This design was run with a modified .lib file in place of the original IHP SG13G2 PDK's. Gate delays, capacitances and power were changed (see the excerpt below), so these are not the results of the original IHP SG13G2. The PDK's .lef, .gds and wire RC files are unchanged.

==> src/rtl/measure_pkg.sv <==
// rtl/measure_pkg.sv - shared encodings and width helpers for the cursor measurement engine
// Contents: measurement mode encoding, FSM state encoding, MUL_BITS and channel-select width helpers.
package measure_pkg;

  typedef enum logic [1:0] {
    MODE_NONE = 2'd0,
    MODE_PKPK = 2'd1,
    MODE_TIME = 2'd2,
    MODE_FREQ = 2'd3
  } mode_t;

  typedef enum logic [2:0] {
    S_IDLE = 3'd0,
    S_DIFF = 3'd1,
    S_MUL  = 3'd2,
    S_DIV  = 3'd3,
    S_DONE = 3'd4
  } state_t;

  // One extra bit so (max field value + 1) is representable as a multiplier.
  function automatic int mul_bits(input int scale_w, input int rate_w);
    return ((scale_w > rate_w) ? scale_w : rate_w) + 1;
  endfunction

  function automatic int ch_bits(input int num_ch);
    return (num_ch > 1) ? $clog2(num_ch) : 1;
  endfunction

endpackage

==> src/rtl/serial_divider.sv <==
// rtl/serial_divider.sv - restoring serial divider, one quotient bit per clock
// Ports:
//   clk, rst_n : clock, asynchronous active-low reset
//   load       : capture dividend/divisor and start; steps follow on the next DIVIDEND_W clocks
//   dividend   : numerator
//   divisor    : denominator (0 yields an all-ones quotient; callers flag that case themselves)
//   quotient   : result, stable once the final step has executed
//   last       : high during the cycle whose clock edge performs the final step
module serial_divider #(
  parameter int DIVIDEND_W = 14,
  parameter int DIVISOR_W  = 18
) (
  input  logic                  clk,
  input  logic                  rst_n,
  input  logic                  load,
  input  logic [DIVIDEND_W-1:0] dividend,
  input  logic [DIVISOR_W-1:0]  divisor,
  output logic [DIVIDEND_W-1:0] quotient,
  output logic                  last
);
  localparam int CNT_W = (DIVIDEND_W > 1) ? $clog2(DIVIDEND_W) : 1;

  logic                  active;
  logic [CNT_W-1:0]      cnt;
  logic [DIVIDEND_W-1:0] q_q;
  logic [DIVISOR_W-1:0]  rem_q;
  logic [DIVISOR_W-1:0]  dvs_q;
  logic [DIVISOR_W:0]    rem_sh;
  logic [DIVISOR_W-1:0]  rem_sub;
  logic                  take;

  // Dividend bits shift out of the top of q_q into the partial remainder while
  // quotient bits shift in at the bottom, so q_q ends up holding the quotient.
  always_comb begin
    rem_sh  = {rem_q, q_q[DIVIDEND_W-1]};
    take    = (rem_sh >= {1'b0, dvs_q});
    rem_sub = DIVISOR_W'(rem_sh - {1'b0, dvs_q});
  end

  assign last     = active && (cnt == CNT_W'(DIVIDEND_W - 1));
  assign quotient = q_q;

  always_ff @(posedge clk or negedge rst_n) begin
    if (!rst_n) begin
      active <= 1'b0;
      cnt    <= '0;
      q_q    <= '0;
      rem_q  <= '0;
      dvs_q  <= '0;
    end else if (load) begin
      active <= 1'b1;
      cnt    <= '0;
      q_q    <= dividend;
      rem_q  <= '0;
      dvs_q  <= divisor;
    end else if (active) begin
      rem_q <= take ? rem_sub : rem_sh[DIVISOR_W-1:0];
      q_q   <= {q_q[DIVIDEND_W-2:0], take};
      cnt   <= cnt + CNT_W'(1);
      if (last) active <= 1'b0;
    end
  end

endmodule

==> src/rtl/cursor_measure.sv <==
// rtl/cursor_measure.sv - cursor-based waveform measurement engine (pk-pk, delta-time, frequency)
// Optional feature macro: MEASURE_FREQ_EN (mode 3 frequency via serial_divider; otherwise mode 3 yields 0)
// Ports:
//   clk, rst_n        : clock, asynchronous active-low reset
//   start             : measurement request, accepted only when idle
//   chSel, mode       : channel and measurement select (0 none, 1 pk-pk, 2 delta-x, 3 frequency)
//   cursorx1/x2/y1/y2 : cursor coordinates
//   shiftDown         : per-channel vertical shrink, ch0 in LSBs
//   sampleAdjust      : per-channel sample-rate adjust, ch0 in LSBs
//   busy              : measurement in progress
//   valid             : one-cycle strobe when num/overflow update
//   num, overflow     : saturated result and saturation flag, held between strobes
module cursor_measure
  import measure_pkg::*;
#(
  parameter int NUM_CH   = 2,
  parameter int CURSOR_W = 11,
  parameter int SCALE_W  = 4,
  parameter int RATE_W   = 6,
  parameter int RESULT_W = 14,
  parameter int FREQ_K   = 10000,
  localparam int CH_W    = ch_bits(NUM_CH)
) (
  input  logic                       clk,
  input  logic                       rst_n,
  input  logic                       start,
  input  logic [CH_W-1:0]            chSel,
  input  logic [1:0]                 mode,
  input  logic [CURSOR_W-1:0]        cursorx1,
  input  logic [CURSOR_W-1:0]        cursorx2,
  input  logic [CURSOR_W-1:0]        cursory1,
  input  logic [CURSOR_W-1:0]        cursory2,
  input  logic [NUM_CH*SCALE_W-1:0]  shiftDown,
  input  logic [NUM_CH*RATE_W-1:0]   sampleAdjust,
  output logic                       busy,
  output logic                       valid,
  output logic [RESULT_W-1:0]        num,
  output logic                       overflow
);
  localparam int MUL_BITS = mul_bits(SCALE_W, RATE_W);
  localparam int PROD_W   = CURSOR_W + MUL_BITS;
  localparam int K_W      = $clog2(FREQ_K + 1);
  // Final value must hold the doubled product, a value just above the result
  // range, and a full frequency quotient without wrapping before saturation.
  localparam int FIN_A    = (PROD_W + 1 > RESULT_W + 1) ? PROD_W + 1 : RESULT_W + 1;
  localparam int FIN_W    = (FIN_A > K_W) ? FIN_A : K_W;
  localparam int CNT_W    = $clog2(MUL_BITS);
  localparam logic [FIN_W-1:0] RES_MAX = FIN_W'({RESULT_W{1'b1}});

  state_t state, state_nxt;

  logic [CURSOR_W-1:0] x1_q, x2_q, y1_q, y2_q;
  mode_t               mode_q;
  logic                ch_ok_q;
  logic [SCALE_W-1:0]  shrink_q;
  logic [RATE_W-1:0]   rate_q;

  logic [SCALE_W-1:0]  sel_shrink;
  logic [RATE_W-1:0]   sel_rate;
  logic                ch_ok;

  logic [CURSOR_W-1:0] opa, opb, diff;
  logic [MUL_BITS-1:0] mult_init;
  logic [PROD_W-1:0]   mcand_q, acc_q, acc_step;
  logic [MUL_BITS-1:0] mult_q;
  logic [CNT_W-1:0]    cnt_q;
  logic                mul_last;

  logic [FIN_W-1:0]    fin;
  logic                force_sat;
  logic                sat;

  // Out-of-range channels select zero settings; their result is forced to 0 later.
  always_comb begin
    sel_shrink = '0;
    sel_rate   = '0;
    for (int i = 0; i < NUM_CH; i++) begin
      if (chSel == CH_W'(i)) begin
        sel_shrink = shiftDown[i*SCALE_W +: SCALE_W];
        sel_rate   = sampleAdjust[i*RATE_W +: RATE_W];
      end
    end
  end

  assign ch_ok = (int'(chSel) < NUM_CH);

  always_comb begin
    opa       = (mode_q == MODE_PKPK) ? y1_q : x1_q;
    opb       = (mode_q == MODE_PKPK) ? y2_q : x2_q;
    diff      = (opa >= opb) ? (opa - opb) : (opb - opa);
    mult_init = (mode_q == MODE_PKPK) ? (MUL_BITS'(shrink_q) + MUL_BITS'(1))
                                      : (MUL_BITS'(rate_q) + MUL_BITS'(1));
    acc_step  = mult_q[0] ? (acc_q + mcand_q) : acc_q;
  end

  assign mul_last = (cnt_q == CNT_W'(MUL_BITS - 1));

`ifdef MEASURE_FREQ_EN
  logic [RESULT_W-1:0] quot;
  logic                div_last;
  logic                div_load;

  // Divisor is the product being completed on this same edge, hence acc_step.
  assign div_load = (state == S_MUL) && mul_last && (mode_q == MODE_FREQ) && ch_ok_q;

  serial_divider #(
    .DIVIDEND_W (RESULT_W),
    .DIVISOR_W  (PROD_W)
  ) u_div (
    .clk      (clk),
    .rst_n    (rst_n),
    .load     (div_load),
    .dividend (RESULT_W'(FREQ_K)),
    .divisor  (acc_step),
    .quotient (quot),
    .last     (div_last)
  );
`endif

  always_ff @(posedge clk or negedge rst_n) begin
    if (!rst_n) state <= S_IDLE;
    else        state <= state_nxt;
  end

  always_comb begin
    state_nxt = state;
    busy      = 1'b1;
    case (state)
      S_IDLE: begin
        busy = 1'b0;
        if (start) state_nxt = S_DIFF;
      end
      S_DIFF: state_nxt = S_MUL;
      S_MUL: begin
        if (mul_last) begin
`ifdef MEASURE_FREQ_EN
          state_nxt = ((mode_q == MODE_FREQ) && ch_ok_q) ? S_DIV : S_DONE;
`else
          state_nxt = S_DONE;
`endif
        end
      end
`ifdef MEASURE_FREQ_EN
      S_DIV: if (div_last) state_nxt = S_DONE;
`endif
      S_DONE: state_nxt = S_IDLE;
      default: state_nxt = S_IDLE;
    endcase
  end

  always_ff @(posedge clk or negedge rst_n) begin
    if (!rst_n) begin
      x1_q     <= '0;
      x2_q     <= '0;
      y1_q     <= '0;
      y2_q     <= '0;
      mode_q   <= MODE_NONE;
      ch_ok_q  <= 1'b0;
      shrink_q <= '0;
      rate_q   <= '0;
      mcand_q  <= '0;
      acc_q    <= '0;
      mult_q   <= '0;
      cnt_q    <= '0;
    end else begin
      case (state)
        S_IDLE: begin
          if (start) begin
            x1_q     <= cursorx1;
            x2_q     <= cursorx2;
            y1_q     <= cursory1;
            y2_q     <= cursory2;
            mode_q   <= mode_t'(mode);
            ch_ok_q  <= ch_ok;
            shrink_q <= sel_shrink;
            rate_q   <= sel_rate;
          end
        end
        S_DIFF: begin
          mcand_q <= PROD_W'(diff);
          mult_q  <= mult_init;
          acc_q   <= '0;
          cnt_q   <= '0;
        end
        S_MUL: begin
          acc_q   <= acc_step;
          mcand_q <= mcand_q << 1;
          mult_q  <= mult_q >> 1;
          cnt_q   <= cnt_q + CNT_W'(1);
        end
        default: ;
      endcase
    end
  end

  always_comb begin
    fin       = '0;
    force_sat = 1'b0;
    if (ch_ok_q) begin
      case (mode_q)
        MODE_PKPK: fin = FIN_W'(acc_q) << 1;
        MODE_TIME: fin = FIN_W'(acc_q);
`ifdef MEASURE_FREQ_EN
        MODE_FREQ: begin
          if (acc_q == '0) force_sat = 1'b1;
          else             fin = FIN_W'(quot);
        end
`endif
        default: fin = '0;
      endcase
    end
    sat = force_sat || (fin > RES_MAX);
  end

  always_ff @(posedge clk or negedge rst_n) begin
    if (!rst_n) begin
      valid    <= 1'b0;
      num      <= '0;
      overflow <= 1'b0;
    end else begin
      valid <= (state == S_DONE);
      if (state == S_DONE) begin
        num      <= sat ? {RESULT_W{1'b1}} : fin[RESULT_W-1:0];
        overflow <= sat;
      end
    end
  end

endmodule

==> config.mk <==
export PLATFORM = ihp-sg13g2
export DESIGN_NAME = cursor_measure
export DESIGN_NICKNAME = d
export VERILOG_FILES = /design/src/rtl/measure_pkg.sv /design/src/rtl/serial_divider.sv /design/src/rtl/cursor_measure.sv
export SDC_FILE = /design/constraint.sdc
export NUM_CORES = 1
export LEC_CHECK = 0
export BUFFER_PORTS_ARGS = -buffer_cell sg13g2_buf_1
export CORE_ASPECT_RATIO = 0.5
export CORE_MARGIN = 35
export CORE_UTILIZATION = 30
export DETAILED_ROUTE_END_ITERATION = 12
export GPL_TIMING_DRIVEN = 0
export LIB_FILES = /design/modified/sg13g2_stdcell_typ_1p20V_25C.lib
export PLACE_DENSITY = 0.53
export SLEW_MARGIN = 20
export SYNTH_ARGS = -nofsm -noshare
export SYNTH_HDL_FRONTEND = slang
export SYNTH_HIERARCHICAL = 1
export SYNTH_SLANG_ARGS = --single-unit
==> constraint.sdc <==
create_clock -name clk -period 2.8 [get_ports clk]
set_clock_uncertainty 0.05 [all_clocks]
set_input_delay 0.42 -clock clk [delete_from_list [all_inputs] [get_ports clk]]
set_output_delay 0.42 -clock clk [all_outputs]
set_load 0.02 [all_outputs]
==> ihp-sg13g2_excerpts/config.mk <==
# From ihp-sg13g2/config.mk (excerpt)
# The design's config.mk overrides what is set with ?=.
export DONT_USE_CELLS += \
sg13g2_lgcp_1 \
sg13g2_sighold \
sg13g2_slgcp_1 \
sg13g2_dfrbp_2
export CORE_MARGIN ?= 17.5
export PLACE_DENSITY ?= 0.65
export MIN_ROUTING_LAYER    ?= Metal2
export MAX_ROUTING_LAYER    ?= Metal5
==> ihp-sg13g2_excerpts/tech.lef <==
# From ihp-sg13g2/lef/sg13g2_tech.lef (excerpt)
LAYER Metal2
  TYPE ROUTING ;
  DIRECTION VERTICAL ;
  PITCH 0.48 ;
  WIDTH 0.20 ;
END Metal2
LAYER Metal3
  TYPE ROUTING ;
  DIRECTION HORIZONTAL ;
  PITCH 0.42 ;
  WIDTH 0.20 ;
END Metal3
LAYER Metal4
  TYPE ROUTING ;
  DIRECTION VERTICAL ;
  PITCH 0.48 ;
  WIDTH 0.20 ;
END Metal4
LAYER Metal5
  TYPE ROUTING ;
  DIRECTION HORIZONTAL ;
  PITCH 0.42 ;
  WIDTH 0.20 ;
END Metal5
# From ihp-sg13g2/lef/sg13g2_stdcell.lef (excerpt)
SITE CoreSite
  CLASS CORE ;
  SIZE 0.48 BY 3.78 ;
END CoreSite
==> ihp-sg13g2_excerpts/setRC.tcl <==
# From ihp-sg13g2/setRC.tcl (excerpt)
# Resistance in kohm and capacitance in pF, per um of wire. Final timing uses extracted values instead.
set_layer_rc -layer Metal2 -resistance 2.53519E-03 -capacitance 1.69121E-04
set_layer_rc -layer Metal3 -resistance 1.54329E-03 -capacitance 1.82832E-04
set_layer_rc -layer Metal4 -resistance 6.31424E-04 -capacitance 1.66454E-04
set_layer_rc -layer Metal5 -resistance 6.84051E-04 -capacitance 8.57431E-05
set_wire_rc -signal -resistance 2.07259E-03 -capacitance 1.73072E-04
set_wire_rc -clock -resistance 2.48603E-03 -capacitance 1.44812E-04
==> ihp-sg13g2_excerpts/modified/cells.lib <==
/* modified .lib: these are not the original PDK's values */
/* Excerpt of the modified library that the flow read. Cells: for some kinds of gate, the type with
   the most total area after synthesis of run 1. It also covers part of the worst setup path after
   layout of run 1. Delay tables are given for some arcs of that path, cut to the rows and columns
   near its slews and loads. Where several tables fit an arc's edges, the slowest sets its delay;
   tables that set no delay on this path are left out. Further tables are examples, with their first
   few index points only. Other cells, attributes and tables are omitted. */
/* /design/modified/sg13g2_stdcell_typ_1p20V_25C.lib (modified) */
library (sg13g2_stdcell_typ_1p20V_25C) {
  delay_model : table_lookup;
  capacitive_load_unit (1,pf);
  leakage_power_unit : "1pW";
  time_unit : "1ns";
  voltage_unit : "1V";
  input_threshold_pct_fall : 50;
  input_threshold_pct_rise : 50;
  nom_voltage : 1.2;
  output_threshold_pct_fall : 50;
  output_threshold_pct_rise : 50;
  slew_lower_threshold_pct_fall : 20;
  slew_lower_threshold_pct_rise : 20;
  slew_upper_threshold_pct_fall : 80;
  slew_upper_threshold_pct_rise : 80;
  power_lut_template (POWER_7x7ds1) {
    variable_1 : input_transition_time;
    variable_2 : total_output_net_capacitance;
  }
  lu_table_template (TIMING_DELAY_7x7ds1) {
    variable_1 : input_net_transition;
    variable_2 : total_output_net_capacitance;
  }
  power_lut_template (passive_POWER_7x1ds1) {
    variable_1 : input_transition_time;
  }
  cell (sg13g2_a221oi_1) {
    area : 14.5152;
    pin (Y) {
      direction : "output";
      function : "!((A1*A2)+(B1*B2)+C1)";
      timing () {
        related_pin : "A2";
        timing_sense : negative_unate;
        timing_type : combinational;
        when : "(A1 * B1 * !B2 * !C1)";
        cell_rise (TIMING_DELAY_7x7ds1) {
          index_1 ("0.0966, 0.174");
          index_2 ("0.001, 0.0234, 0.039");
          values ( \
            "0.142932, 0.335811, 0.46775", \
            "0.162672, 0.358293, 0.490443" \
          );
        }
      }
    }
    pin (A1) {
      direction : "input";
      capacitance : 0.0034412;
    }
    pin (A2) {
      direction : "input";
      capacitance : 0.00348287;
    }
    pin (B1) {
      direction : "input";
      capacitance : 0.00339245;
    }
    pin (B2) {
      direction : "input";
      capacitance : 0.00350388;
    }
    pin (C1) {
      direction : "input";
      capacitance : 0.00331284;
    }
  }
  cell (sg13g2_a22oi_1) {
    area : 10.8486;
    cell_leakage_power : 293.005;
    pin (Y) {
      direction : "output";
      function : "!((A1*A2)+(B1*B2))";
    }
    pin (A1) {
      direction : "input";
      capacitance : 0.00360019;
    }
    pin (A2) {
      direction : "input";
      capacitance : 0.003591;
    }
    pin (B1) {
      direction : "input";
      capacitance : 0.00352393;
    }
    pin (B2) {
      direction : "input";
      capacitance : 0.00349785;
    }
  }
  cell (sg13g2_and2_1) {
    area : 9.072;
    cell_leakage_power : 342.649;
    pin (X) {
      direction : "output";
      function : "(A*B)";
      timing () {
        related_pin : "A";
        timing_sense : positive_unate;
        timing_type : combinational;
        cell_rise (TIMING_DELAY_7x7ds1) {
          index_1 ("0.0186, 0.0966");
          index_2 ("0.001, 0.0234, 0.039");
          values ( \
            "0.0716013, 0.145889, 0.193088", \
            "0.106366, 0.181705, 0.228822" \
          );
        }
      }
    }
    pin (A) {
      direction : "input";
      capacitance : 0.00272054;
    }
    pin (B) {
      direction : "input";
      capacitance : 0.00271365;
    }
  }
  cell (sg13g2_buf_1) {
    area : 7.2576;
    cell_leakage_power : 240.491;
    pin (X) {
      direction : "output";
      function : "A";
    }
    pin (A) {
      direction : "input";
      capacitance : 0.00185598;
    }
  }
  cell (sg13g2_buf_4) {
    area : 14.5152;
    pin (X) {
      direction : "output";
      function : "A";
      timing () {
        related_pin : "A";
        timing_sense : positive_unate;
        timing_type : combinational;
        cell_rise (TIMING_DELAY_7x7ds1) {
          index_1 ("0.0186, 0.0966");
          index_2 ("0.001, 0.0936, 0.156");
          values ( \
            "0.0673196, 0.139148, 0.180969", \
            "0.106934, 0.179886, 0.22149" \
          );
        }
      }
    }
    pin (A) {
      direction : "input";
      capacitance : 0.00303576;
    }
  }
  cell (sg13g2_dfrbpq_1) {
    area : 48.9888;
    cell_leakage_power : 1245.66;
    pin (Q) {
      direction : "output";
      function : "IQ";
      timing () {
        related_pin : "CLK";
        timing_sense : non_unate;
        timing_type : rising_edge;
        cell_rise (TIMING_DELAY_7x7ds1) {
          index_1 ("0.0186, 0.0966");
          index_2 ("0.001, 0.0234");
          values ( \
            "0.135991, 0.192754", \
            "0.168678, 0.225941" \
          );
        }
      }
    }
    pin (CLK) {
      direction : "input";
      capacitance : 0.00246502;
      internal_power () {
        rise_power (passive_POWER_7x1ds1) {
          index_1 ("0.0186, 0.0966");
          values ( \
            "0.0161283, 0.0155643" \
          );
        }
      }
    }
    pin (D) {
      direction : "input";
      capacitance : 0.00126346;
    }
    pin (RESET_B) {
      direction : "input";
      capacitance : 0.00452713;
    }
    ff (IQ,IQN) {
      clear : "RESET_B'";
      clocked_on : "CLK";
      next_state : "D";
    }
  }
  cell (sg13g2_inv_1) {
    area : 5.4432;
    cell_leakage_power : 129.787;
    pin (Y) {
      direction : "output";
      function : "!(A)";
      timing () {
        related_pin : "A";
        timing_sense : negative_unate;
        timing_type : combinational;
        cell_rise (TIMING_DELAY_7x7ds1) {
          index_1 ("0.0186, 0.0966, 0.174");
          index_2 ("0.001, 0.0234");
          values ( \
            "0.0257059, 0.106121", \
            "0.0497917, 0.159224", \
            "0.0618241, 0.201288" \
          );
        }
      }
    }
    pin (A) {
      direction : "input";
      capacitance : 0.00255203;
    }
  }
  cell (sg13g2_mux2_1) {
    area : 18.144;
    cell_leakage_power : 497.605;
    pin (X) {
      direction : "output";
      function : "(!S*A0)+(S*A1)";
      timing () {
        related_pin : "A0";
        timing_sense : positive_unate;
        timing_type : combinational;
        cell_fall (TIMING_DELAY_7x7ds1) {
          index_1 ("0.0186, 0.0966");
          index_2 ("0.001, 0.0234");
          values ( \
            "0.102045, 0.180197", \
            "0.135222, 0.214519" \
          );
        }
      }
      internal_power () {
        related_pin : "S";
        rise_power (POWER_7x7ds1) {
          index_1 ("0.0186, 0.0966, 0.174");
          index_2 ("0.001, 0.0234");
          values ( \
            "0.0148859, 0.0155101", \
            "0.0147361, 0.0153286", \
            "0.0146849, 0.0151614" \
          );
        }
      }
    }
    pin (A0) {
      direction : "input";
      capacitance : 0.00266933;
    }
    pin (A1) {
      direction : "input";
      capacitance : 0.00276923;
    }
    pin (S) {
      direction : "input";
      capacitance : 0.0048483;
    }
  }
  cell (sg13g2_nand2_1) {
    area : 7.2576;
    cell_leakage_power : 210.426;
    pin (Y) {
      direction : "output";
      function : "!(A*B)";
    }
    pin (A) {
      direction : "input";
      capacitance : 0.00288593;
    }
    pin (B) {
      direction : "input";
      capacitance : 0.00297812;
    }
  }
  cell (sg13g2_nand2b_1) {
    area : 9.072;
    pin (Y) {
      direction : "output";
      function : "!(!A_N*B)";
      timing () {
        related_pin : "A_N";
        timing_sense : positive_unate;
        timing_type : combinational;
        cell_rise (TIMING_DELAY_7x7ds1) {
          index_1 ("0.0186, 0.0966, 0.174");
          index_2 ("0.001, 0.0234");
          values ( \
            "0.0734468, 0.165764", \
            "0.120472, 0.213594", \
            "0.15013, 0.244103" \
          );
        }
      }
    }
    pin (A_N) {
      direction : "input";
      capacitance : 0.00224218;
    }
    pin (B) {
      direction : "input";
      capacitance : 0.00302537;
    }
  }
  cell (sg13g2_nor2_1) {
    area : 7.2576;
    cell_leakage_power : 115.264;
    pin (Y) {
      direction : "output";
      function : "!(A+B)";
      timing () {
        related_pin : "A";
        timing_sense : negative_unate;
        timing_type : combinational;
        cell_rise (TIMING_DELAY_7x7ds1) {
          index_1 ("0.0186, 0.0966");
          index_2 ("0.001, 0.0234");
          values ( \
            "0.0390115, 0.160813", \
            "0.0610179, 0.189757" \
          );
        }
      }
    }
    pin (A) {
      direction : "input";
      capacitance : 0.00282783;
    }
    pin (B) {
      direction : "input";
      capacitance : 0.00271473;
    }
  }
  cell (sg13g2_o21ai_1) {
    area : 9.072;
    cell_leakage_power : 273.542;
    pin (Y) {
      direction : "output";
      function : "!((A1+A2)*B1)";
      timing () {
        related_pin : "A2";
        timing_sense : negative_unate;
        timing_type : combinational;
        cell_rise (TIMING_DELAY_7x7ds1) {
          index_1 ("0.0186, 0.0966");
          index_2 ("0.001, 0.0234");
          values ( \
            "0.0777835, 0.287764", \
            "0.116904, 0.335149" \
          );
        }
      }
      internal_power () {
        related_pin : "B1";
        rise_power (POWER_7x7ds1) {
          index_1 ("0.0186, 0.0966, 0.174");
          index_2 ("0.001, 0.0234");
          values ( \
            "0.00234755, 0.00305944", \
            "0.00213496, 0.00273227", \
            "0.00234049, 0.00253175" \
          );
        }
      }
    }
    pin (A1) {
      direction : "input";
      capacitance : 0.00310183;
    }
    pin (A2) {
      direction : "input";
      capacitance : 0.00307335;
    }
    pin (B1) {
      direction : "input";
      capacitance : 0.00295286;
    }
  }
  cell (sg13g2_or2_1) {
    area : 9.072;
    cell_leakage_power : 290.684;
    pin (X) {
      direction : "output";
      function : "(A+B)";
      timing () {
        related_pin : "A";
        timing_sense : positive_unate;
        timing_type : combinational;
        cell_rise (TIMING_DELAY_7x7ds1) {
          index_1 ("0.0186, 0.0966");
          index_2 ("0.001, 0.0234, 0.039");
          values ( \
            "0.0772224, 0.167607, 0.22711", \
            "0.128137, 0.219238, 0.278814" \
          );
        }
      }
    }
    pin (A) {
      direction : "input";
      capacitance : 0.00209844;
    }
    pin (B) {
      direction : "input";
      capacitance : 0.00195255;
    }
  }
  cell (sg13g2_xor2_1) {
    area : 14.5152;
    cell_leakage_power : 465.739;
    pin (X) {
      direction : "output";
      function : "(A^B)";
      timing () {
        related_pin : "A";
        timing_sense : non_unate;
        timing_type : combinational;
        cell_rise (TIMING_DELAY_7x7ds1) {
          index_1 ("0.0186, 0.0966");
          index_2 ("0.001, 0.0234, 0.039");
          values ( \
            "0.0487427, 0.158254, 0.233257", \
            "0.0724919, 0.185727, 0.260974" \
          );
        }
      }
    }
    pin (A) {
      direction : "input";
      capacitance : 0.00568782;
    }
    pin (B) {
      direction : "input";
      capacitance : 0.00508425;
    }
  }
}
Results with the modified .lib:
### The excerpt's cells in the synthesized netlist of run 1

Cells by type:

| cell type | count | total area (um2) |
|---|---|---|
| dfrbpq_1 | 122 | 5,976.6 |
| mux2_1 | 74 | 1,342.7 |
| o21ai_1 | 87 | 789.3 |
| a22oi_1 | 58 | 629.2 |
| buf_1 | 79 | 573.4 |
| nand2_1 | 72 | 522.5 |
| nor2_1 | 65 | 471.7 |
| nand2b_1 | 43 | 390.1 |
| xor2_1 | 24 | 348.4 |
| inv_1 | 57 | 310.3 |
| buf_4 | 12 | 174.2 |
| and2_1 | 19 | 172.4 |
| a221oi_1 | 9 | 130.6 |
| or2_1 | 9 | 81.6 |
| other types (23) | 212 | 2,469.4 |
| all cells | 942 | 14,382.4 |

### Cell delays on the worst setup path of the routed design of run 1

Extracted parasitics: loads include the wires, and delays are computed at the effective capacitance, not at the whole load.

| launch | value |
|---|---|
| path kind | register to register |
| clock arrival at the launching flip-flop | 0.2522 ns |

Arc by arc:

| cell type | pins | edge in and out | wire delay to the input (ns) | input slew (ns) | load (pF) | cell delay (ns) | output arrival (ns) |
|---|---|---|---|---|---|---|---|
| dfrbpq_1 | CLK to Q | rise to rise | 0.0000 | 0.0176 | 0.0168 | 0.1755 | 0.4277 |
| nand2b_1 | A_N to Y | rise to rise | 0.0002 | 0.0662 | 0.0045 | 0.1168 | 0.5446 |
| buf_4 | A to X | rise to rise | 0.0000 | 0.0546 | 0.0126 | 0.0946 | 0.6393 |
| buf_4 | A to X | rise to rise | 0.0001 | 0.0294 | 0.0667 | 0.1225 | 0.7619 |
| buf_4 | A to X | rise to rise | 0.0025 | 0.0770 | 0.0113 | 0.1050 | 0.8694 |
| buf_2 | A to X | rise to rise | 0.0001 | 0.0293 | 0.0597 | 0.1406 | 1.0101 |
| buf_2 | A to X | rise to rise | 0.0010 | 0.1217 | 0.0152 | 0.1173 | 1.1284 |
| buf_2 | A to X | rise to rise | 0.0001 | 0.0423 | 0.0531 | 0.1381 | 1.2666 |
| mux2_2 | S to X | rise to fall | 0.0026 | 0.1093 | 0.0157 | 0.2331 | 1.5023 |
| o21ai_1 | A2 to Y | fall to rise | 0.0002 | 0.0569 | 0.0046 | 0.1309 | 1.6334 |
| nand3_1 | B to Y | rise to fall | 0.0000 | 0.1121 | 0.0036 | 0.1404 | 1.7739 |
| o21ai_1 | B1 to Y | fall to rise | 0.0000 | 0.1120 | 0.0142 | 0.1498 | 1.9237 |
| a21oi_1 | B1 to Y | rise to fall | 0.0002 | 0.2324 | 0.0032 | 0.0697 | 1.9936 |
| mux2_1 | A0 to X | fall to fall | 0.0000 | 0.0641 | 0.0106 | 0.1550 | 2.1486 |
| nand3b_1 | A_N to Y | fall to fall | 0.0001 | 0.0586 | 0.0081 | 0.1918 | 2.3405 |
| a221oi_1 | A2 to Y | fall to rise | 0.0001 | 0.1396 | 0.0086 | 0.2195 | 2.5601 |
| nand2b_1 | A_N to Y | rise to rise | 0.0001 | 0.1658 | 0.0016 | 0.1494 | 2.7096 |

| at the end point | value |
|---|---|
| arrival | 2.7096 ns |
| data required time | 2.8945 ns |
| slack | 0.1849 ns |

Results with the modified .lib:
==> run metrics, run 1 <==
outcome finished with violations; via-per-instance ratio 6.07; area of the core 46800 sq um; Worst Reg-to-Reg Cells 16; setup slack, reg-to-reg 180 ps; Distinct cells, synth 37; most used flip-flop cell after synthesis dfrbpq_1; Syn. warnings 3; pins over their slew limit 0; Synth Net Count 1012; pre-CTS setup slack -293 ps; H-tree depth 5; Final ANT Viol Nets 0; register area share after synthesis 0.416; top cells by count, synth dfrbpq_1, o21ai_1, buf_1, mux2_1, nand2_1; Hold-fix buffers, CTS 0; max-fanout violation count 1; Die ar. 85400 sq um; Buf+Inv Stages, Crit Path 6; TritonCTS clock tree built; Worst Hold Class flop to flop; Worst setup EP type flop; # fillers 2959; worst-path fanout max 8; Routability Congestion 0.464; P_leak 4020 nW; top-area cell type share of the netlist area 0.416; worst slew margin relative to its limit 0.851; Tap Count 0; CP arrival 2710 ps; final hold violations 0; fin crit share 0.934; initial core utilization 0.307; CP Depth 16; Worst EP required 2890 ps; hpwl dp 25.8 mm; Max clock buf depth 3; post-route setup slack 185 ps; CP top delay family buffers and inverters; Port Buf Inserts 85; final WL 33.0 mm; max_cap viols 0; PwrDens 855 nW/um^2; Hold Crit Depth 2; Area contributors post-synth dfrbpq_1, mux2_1, o21ai_1; Startpoint Class flop; Worst-Skew Late Latency 260 ps; Routed wire per std cell 29.0 um; Slowest-stage cell, CP mux2_2; final net count 1205; CP Cell Sequence nand2b_1, buf_4, buf_4, buf_4, buf_2, buf_2, buf_2, mux2_2, o21ai_1, nand3_1, o21ai_1, a21oi_1, mux2_1, nand3b_1, a221oi_1, nand2b_1; syn_area_per_cell 15.3 sq um; Setup-failing EPs final 0; largest net degree at the start of global routing 17; Syn Inst Count 942; DRC Markers 0; die width 380 um; all-layer global routing usage 0.0503; clk root buf buf_16; DR vias 6919; Yosys reg bits 122; layout cell share with drive strength beyond 1 0.0781; total gr overflow 0; unrepaired setup endpoints after global routing false; min Tclk post-route 2620 ps; CTS clk-pin slew, worst paths 20 ps; Synth area leader dfrbpq_1; Iter 0 DRT Violations 248; Max VDD drop 0.0111 V; initial antenna violation count 0; number of global-route vias before repair 7230; Crit Path Class flop to flop; Ports 87; Synth Cell Area 14400 sq um; Syn-to-layout area delta 23.0%; Slew @ Worst Pin 374 ps; setup TNS 0 ps; number of diodes 0; Die Y 225 um; drt pass-1 iters 4; most instantiated library cell after synthesis dfrbpq_1; CTS Sinks 122; row cnt 40; Max Fclk 0.382 GHz; first-pass GRT wire length 50.4 mm; Crit path largest cell delay 230 ps; CTS Buf Count 49; failing checks max-fanout violations
## through the flow
step                      instances  power (mW)  hold slack [ps]  utilization  cell area, sq um
after CTS                      1138        15.2              218        0.378             17700
final                          1139        15.1              218        0.378             17700
after global placement         1027        10.7              209        0.320             15000
after floorplan                 942        9.68              215            -             14400
after detailed placement       1083        10.9              213        0.329             15400
after global routing           1139        15.8              233        0.378             17700
## sequential cells by signal, summed over array words and instances, names as in the netlist
name      flops
cnt_q         3
ch_ok_q       1
y1_q         11
num          14
shrink_q      4
x2_q         11
valid         1
overflow      1
rate_q        6
acc_q        18
mode_q        2
y2_q         11
mult_q        7
mcand_q      18
x1_q         11
state         3
## cells by family (layout without fill, tap and decap cells)
| family | count (synthesis) | after routing | synth area share |
|---|---|---|---|
| and+or+nand+nor | 305 | 305 | 0.182 |
| AOI/OAI and AO/OA | 233 | 233 | 0.164 |
| buffers and inverters | 160 | 357 | 0.0971 |
| DFF | 122 | 122 | 0.416 |
| muxes | 75 | 75 | 0.0947 |
| xor gates and xnor gates | 47 | 47 | 0.0474 |
## repair_timing
action	CTS	global route
setup endpoints to repair	11	9
gates resized for setup	4	3
setup buffers	0	1
pin swaps	0	1
## final cells by class
type                            instances  area (sq um)  share of cell area
Clock buffer                           49          2220               0.126
Sequential cell                       122          5980               0.338
Inverter                               58           318              0.0179
Clock inverter                          6          32.7             0.00185
Multi-Input combinational cell        660          7020               0.397
Timing Repair Buffer                  142          1040              0.0590
Buffer                                102          1080              0.0610
## worst register-to-register path: cells and delay by family (launching register included)
kind | cells | stage delay [ps]
DFF | 1 | 180
buffers and inverters | 6 | 720
and+or+nand+nor | 4 | 600
muxes | 2 | 400
AOI/OAI and AO/OA | 4 | 570
## worst paths after layout
kind | end | startpoint
max | mcand_q[10]$_DFFE_PN0P_ | mode_q[1]$_DFFE_PN0P_
max reg2reg | mcand_q[10]$_DFFE_PN0P_ | mode_q[1]$_DFFE_PN0P_
max in group asynchronous | y1_q[0]$_DFFE_PN0P_ | rst_n
min reg2reg | overflow$_DFFE_PN0P_ | overflow$_DFFE_PN0P_
min in group asynchronous | y1_q[9]$_DFFE_PN0P_ | rst_n
min | overflow$_DFFE_PN0P_ | overflow$_DFFE_PN0P_
## report_power, final
| part | switching [mW] | total (mW) | internal [mW] |
|---|---|---|---|
| Clock | 0.755 | 4.26 | 3.50 |
| Sequential | 0.249 | 5.25 | 5.00 |
| Combinational | 2.50 | 5.62 | 3.12 |
| Total | 3.50 | 15.1 | 11.6 |
## cell usage in the layout, fill, tap and decap left out, types with 24 or more instances in the layout
cell,count
nor2b_1,31
dfrbpq_1,122
a21oi_1,56
o21ai_1,87
inv_1,63
buf_1,217
nor2_1,65
nor3_1,26
xor2_1,24
buf_16,53
nand2_1,72
nand2b_1,43
a22oi_1,58
mux2_1,73
## metal layers
metal / wire, um / vias up / part of all wire / global-route usage
Metal3: 13900 / 102 / 0.42 / 0.0788
Metal4: 444 / 0 / 0.013 / 0
Metal5: 0 / - / 0 / 0
Metal1: - / 3684 / - / -
Metal2: 18600 / 3133 / 0.56 / 0.127
Power figures use the tool's default switching activity.
==> run 2: changes to the inputs <==
--- a/config.mk
+++ b/config.mk
@@ -12,7 +12,9 @@
 export DETAILED_ROUTE_END_ITERATION = 12
 export GPL_TIMING_DRIVEN = 0
 export LIB_FILES = /design/modified/sg13g2_stdcell_typ_1p20V_25C.lib
+export MAX_ROUTING_LAYER = Metal4
 export PLACE_DENSITY = 0.53
+export SETUP_SLACK_MARGIN = 0.5
 export SLEW_MARGIN = 20
 export SYNTH_ARGS = -nofsm -noshare
 export SYNTH_HDL_FRONTEND = slang
Results with the modified .lib:
==> run metrics, run 2 (synthesized netlist as in run 1, its figures left out) <==
Setup-failing EPs final 0 (unchanged); worst slew margin relative to its limit 0.860 (+0.00923); Routability Congestion 0.569 (+23%); Most Frequent Cell on Critical Path buf_16; fin crit share 0.802 (-0.132); most common cell after layout, fill and taps aside buf_1; DR vias 7151 (+3.4%); final hold violations 0 (unchanged); number of diodes 0 (unchanged); # fillers 2918 (-1.4%); Die Y 225 um (unchanged); Worst Hold Class flop to flop; worst-path fanout max 8 (unchanged); min Tclk post-route 2250 ps (-370 ps); Routed wire per std cell 28.2 um (-2.7%); Worst setup EP type flop; Die ar. 85400 sq um (unchanged); initial core utilization 0.307 (unchanged); Iter 0 DRT Violations 289 (+17%); via-per-instance ratio 6.00 (-1.2%); layout cell share with drive strength beyond 1 0.0881 (+0.00995); Ports 87 (unchanged); TritonCTS clock tree built; unrepaired setup endpoints after global routing true; CTS clk-pin slew, worst paths 20 ps (about the same); Max Fclk 0.445 GHz (+16%); number of global-route vias before repair 7347 (+1.6%); all-layer global routing usage 0.0696 (+0.0193); Worst EP required 2890 ps (about the same); failing checks max-fanout violations; H-tree depth 5 (unchanged); CP arrival 2340 ps (-370 ps); CP top delay family simple AND/OR/NAND/NOR gates; DRC Markers 0 (unchanged); P_leak 3960 nW (-1.3%); max_cap viols 0 (unchanged); Max clock buf depth 3 (unchanged); largest net degree at the start of global routing 17 (unchanged); row cnt 40 (unchanged); pins over their slew limit 0 (unchanged); CTS Sinks 122 (unchanged); setup TNS 0 ps (unchanged); Crit Path Class flop to flop; Max VDD drop 0.0112 V (+0.11%); drt pass-1 iters 4 (unchanged); hpwl dp 25.8 mm (unchanged); initial antenna violation count 0 (unchanged); first-pass GRT wire length 50.7 mm (+0.59%); area of the core 46800 sq um (unchanged); Crit path largest cell delay 210 ps (-20 ps); highest-count cells in the layout ignoring fill and taps buf_1, dfrbpq_1, o21ai_1; Slew @ Worst Pin 351 ps (-23.1 ps); CTS Buf Count 49 (unchanged); Buf+Inv Stages, Crit Path 4 (-2); final net count 1258 (+4.4%); Port Buf Inserts 85 (unchanged); clk root buf buf_16; die width 380 um (unchanged); CP Cell Sequence nand2b_1, buf_4, buf_16, buf_16, buf_16, mux2_1, o21ai_1, nand3_1, nor4_1, nor3_1, mux2_1, nand3b_1, a221oi_1, nand2b_1; final WL 33.6 mm (+1.9%); Final ANT Viol Nets 0 (unchanged); Slowest-stage cell, CP o21ai_1; Startpoint Class flop; total power draw 15.9 mW (+4.8%); max-fanout violation count 1 (unchanged); largest registers acc_q x18, mcand_q x18, num x14; PwrDens 867 nW/um^2 (+1.4%); Syn-to-layout area delta 27.1%; Tap Count 0 (unchanged); Worst-Skew Late Latency 250 ps (about the same); outcome finished with violations; total gr overflow 0 (unchanged)
## run 2: changes by cell type in the layout (fill, tap and decap cells not counted), sizes merged
cell / delta
buf: +53
## run 2: per-layer routing
metal	part of all wire	vias to the layer above	wire length, um	GRT usage
Metal1	-	3792	-	-
Metal2	0.56	3252	19000	0.128
Metal3	0.42	107	14200	0.0790
Metal4	0.013	0	445	0
Metal5	0	-	0	-
## run 2: final cells by class
class                      instances  area (sq um)  share of cell area
sequential                       122          5980               0.327
clock buffer                      49          2220               0.122
clock inverter                     6          32.7             0.00179
multi-input combinational        660          7040               0.385
timing repair buffer             195          1550              0.0848
buffer                           102          1140              0.0621
inverter                          58           318              0.0174
## run 2: where the power goes
group          internal [mW]  switching (mW)
clock                   3.50           0.756
combinational           3.67            2.67
sequential              5.01           0.250
total                   12.2            3.68
## run 2: tightest hold or removal path, cell delays in order, from the launching register on
cell	delay, ps
dfrbpq_1	140
inv_1	40
a21oi_1	50
## run 2: final timing paths
| kind | from | end | slack (ps) | cells after the start |
|---|---|---|---|---|
| max in group asynchronous | rst_n | y1_q[0]$_DFFE_PN0P_ | 1530 | 5 |
| min in group asynchronous | rst_n | y1_q[9]$_DFFE_PN0P_ | 640 | 3 |
| min | overflow$_DFFE_PN0P_ | overflow$_DFFE_PN0P_ | 210 | 2 |
| min reg2reg | overflow$_DFFE_PN0P_ | overflow$_DFFE_PN0P_ | 210 | 2 |
| max | mode_q[1]$_DFFE_PN0P_ | mcand_q[10]$_DFFE_PN0P_ | 550 | 14 |
| max reg2reg | mode_q[1]$_DFFE_PN0P_ | mcand_q[10]$_DFFE_PN0P_ | 550 | 14 |
## run 2: repair_timing
| action | 4_1_cts | 5_1_grt |
|---|---|---|
| setup buffers | 10 | 44 |
| endpoints found under the setup margin | 33 | 20 |
| hold buffers | 0 | 0 |
| gates resized for setup | 16 | 19 |
| pin swaps | 6 | 21 |
## run 2: metrics by stage
stage / instance area [sq um] / instances / worst slack (ps) / util / hold WS [ps]
final: 18300 / 1192 / 555 / 0.391 / 214
after global routing: 18300 / 1192 / 384 / 0.391 / 233
after CTS: 17800 / 1148 / 505 / 0.381 / 218
after detailed placement: 15400 / 1083 / -293 / 0.329 / 213
after global placement: 15000 / 1027 / -467 / 0.320 / 209
after floorplan: 14400 / 942 / 811 / - / 215
==> run 3: changes to the inputs <==
--- a/config.mk
+++ b/config.mk
@@ -5,6 +5,7 @@
 export SDC_FILE = /design/constraint.sdc
 export NUM_CORES = 1
 export LEC_CHECK = 0
+export ABC_AREA = 1
 export BUFFER_PORTS_ARGS = -buffer_cell sg13g2_buf_1
 export CORE_ASPECT_RATIO = 0.5
 export CORE_MARGIN = 35
@@ -13,7 +14,7 @@
 export GPL_TIMING_DRIVEN = 0
 export LIB_FILES = /design/modified/sg13g2_stdcell_typ_1p20V_25C.lib
 export MAX_ROUTING_LAYER = Metal4
-export PLACE_DENSITY = 0.53
+export PLACE_DENSITY = 0.54
 export SETUP_SLACK_MARGIN = 0.5
 export SLEW_MARGIN = 20
 export SYNTH_ARGS = -nofsm -noshare
==> constraint.sdc (replaced) <==
create_clock -name clk -period 2.1 [get_ports clk]
set_clock_uncertainty 0.05 [all_clocks]
set_input_delay 0.315 -clock clk [delete_from_list [all_inputs] [get_ports clk]]
set_output_delay 0.315 -clock clk [all_outputs]
set_load 0.02 [all_outputs]
Results with the modified .lib:
==> run metrics, run 3 <==
all-layer global routing usage 0.0724 (+0.00281); DR vias 6922 (-3.2%); Synth Cell Area 13200 sq um (-8.3%); Worst-Skew Late Latency 250 ps (about the same); CTS Sinks 122 (unchanged); most used flip-flop cell after synthesis dfrbpq_1; Final ANT Viol Nets 0 (unchanged); Buf+Inv Stages, Crit Path 9 (+5); largest registers acc_q x18, mcand_q x18, num x14; most common cell after layout, fill and taps aside buf_1; Crit Path Class flop to flop; initial core utilization 0.310 (+0.00283); final net count 1303 (+3.6%); unrepaired setup endpoints after global routing true; Worst Hold Class input port to flop; Die Y 218 um (-2.9%); R2R Path Start mode_q[1]$_DFFE_PN0P_; Syn Inst Count 932 (-1.1%); H-tree depth 5 (unchanged); Iter 0 DRT Violations 276 (-4.5%); TritonCTS clock tree built; failing checks max-fanout violations; mux cell area share after synthesis 0.0440 (-0.0507); Slowest-stage cell, CP dfrbpq_1; post-route setup slack 41.0 ps (-514 ps); max-fanout violation count 1 (unchanged); Setup-failing EPs final 0 (unchanged); Distinct cells, synth 31 (-16%); area of the core 42500 sq um (-9.1%); pins over their slew limit 0 (unchanged); complex-gate fraction of the synthesized area 0.132 (-0.0320); largest family of logic cells by synthesized area simple AND/OR/NAND/NOR gates; Die ar. 80000 sq um (-6.3%); Metal4 wirelength from detailed routing 1.11 mm (+150%); Max Fclk 0.486 GHz (+9.1%); CP top delay family simple AND/OR/NAND/NOR gates; Worst setup EP type flop; register area share after synthesis 0.453 (+0.0376); Port Buf Inserts 85 (unchanged); largest net degree at the start of global routing 17 (unchanged); initial antenna violation count 0 (unchanged); top cells by count, synth nor2_1, inv_1, dfrbpq_1, a21oi_1, a22oi_1; Synth area leader dfrbpq_1; multi-input logic area 6190 sq um (-12%); Yosys reg bits 122 (unchanged); Max clock buf depth 3 (unchanged); drt pass-1 iters 4 (unchanged); total gr overflow 0 (unchanged); worst setup path startpoint mode_q[1]$_DFFE_PN0P_; Syn. warnings 3 (unchanged); outcome finished with violations; CTS clk-pin slew, worst paths 20 ps (about the same); max_cap viols 0 (unchanged); clk root buf buf_16; layout cell share with drive strength beyond 1 0.210 (+0.122); worst slew margin relative to its limit 0.899 (+0.0394); Slew @ Worst Pin 252 ps (-98.7 ps); Layout Cells excl Fill 1237 (+3.8%); highest-count cells in the layout ignoring fill and taps buf_1, inv_1, nor2_1; number of diodes 0 (unchanged); final WL 32.9 mm (-2.3%); pre-CTS setup slack -787 ps (-494 ps); fin crit share 0.980 (+0.179); via-per-instance ratio 5.60 (-6.7%); placed instance count 1071 (-1.1%); most instantiated library cell after synthesis nor2_1; hpwl dp 24.3 mm (-6.0%); Tap Count 0 (unchanged); register area 5990 sq um (about the same); Syn-to-layout area delta 38.1%; Synth Net Count 1002 (-0.99%); CTS Buf Count 49 (unchanged); Area contributors post-synth dfrbpq_1, nor2_1, inv_1; Metal2 WL 19.0 mm (+0.17%); syn_area_per_cell 14.2 sq um (-7.3%); Most Frequent Cell on Critical Path nor2b_2; final hold violations 0 (unchanged); Routed wire per std cell 26.6 um (-5.8%); Ports 87 (unchanged); Startpoint Class flop; Routability Congestion 0.578 (+1.6%); post-synthesis simple-gate area fraction 0.237 (+0.0556); die width 367 um (-3.5%); number of global-route vias before repair 7104 (-3.3%); Crit path largest cell delay 150 ps (-60 ps); row cnt 38 (-5.0%); Worst EP required 2200 ps (-690 ps); Hold Path Origin cursorx1[2]; wire length on Metal3 12.7 mm (-10%); min Tclk post-route 2060 ps (-186 ps); xor/xnor share of the synthesized area 0.0286 (-0.0188); first-pass GRT wire length 49.0 mm (-3.3%); top-area cell type share of the netlist area 0.453 (+0.0376); CP arrival 2160 ps (-180 ps); Min Hold Slack 179 ps (-35.7 ps); # fillers 2581 (-12%); worst-path fanout max 3 (-5); DRC Markers 0 (unchanged)
-- run 3: changes by cell type after synthesis, moves of 16 or more --
cell,delta
a21o_1,-17
a21oi_1,+24
buf_1,-39
inv_1,+101
mux2_1,-42
nand2_1,-41
nand2b_1,-40
nor2_1,+122
nor2b_1,+25
nor2b_2,+16
o21ai_1,-83
xor2_1,-16
-- run 3: cells by family (layout without fill, tap and decap cells) --
kind of cell	Yosys count	count (layout)
AND/OR/NAND/NOR	372	372
buffers and inverters	214	519
multiplexers	32	32
XOR/XNOR	26	26
AO/OA/AOI/OAI	166	166
flip-flops	122	122
-- run 3: tightest hold or removal path, delay by kind of cell --
kind	cells	cell delay, ps
AND/OR/NAND/NOR	1	30
buffers and inverters	1	50
AO/OA/AOI/OAI	1	30
-- run 3: routing by layer --
| layer | up-vias | global-route usage | share of wire |
|---|---|---|---|
| Metal2 | 3083 | 0.137 | 0.58 |
| Metal3 | 167 | 0.0782 | 0.39 |
| Metal5 | - | - | 0 |
| Metal4 | 0 | 0.000470 | 0.034 |
| Metal1 | 3672 | - | - |
-- run 3: layout make-up --
class,count,area share
multi-input combinational,596,0.340
inverter,167,0.0527
timing repair buffer,250,0.124
clock inverter,6,0.00179
sequential,122,0.329
buffer,47,0.0309
clock buffer,49,0.122
-- run 3: timing repair --
| item | in CTS | in global routing |
|---|---|---|
| cloned | 0 | 0 |
| setup buffers | 85 | 26 |
| endpoints found under the hold margin | 0 | 0 |
| endpoints found under the setup margin | 67 | 75 |
| hold buffers | 0 | 0 |
| pin swaps | 27 | 35 |
| gates resized for setup | 95 | 81 |
-- run 3: final timing paths --
path / end / slack [ps] / cells past startpoint
max: mcand_q[9]$_DFFE_PN0P_ / 40 / 29
min: x1_q[2]$_DFFE_PN0P_ / 180 / 3
max reg2reg: mcand_q[9]$_DFFE_PN0P_ / 40 / 29
min reg2reg: ch_ok_q$_DFFE_PN0P_ / 220 / 2
max in group asynchronous: rate_q[3]$_DFFE_PN0P_ / 960 / 5
min in group asynchronous: rate_q[4]$_DFFE_PN0P_ / 510 / 3
-- run 3: metrics by stage --
step	instance area, sq um	setup TNS, ps	utilization
5_1_grt	18200	-1010	0.428
3_3_place_gp	13800	-129710	0.325
2_1_floorplan	13200	0	-
4_1_cts	17500	0	0.412
3_5_place_dp	14200	-13000	0.334
6_report	18200	0	0.428
Power of run 3 is left out: the tool's default activity adds up to more than one toggle a clock period on the data nets, which glitch-free logic cannot reach.
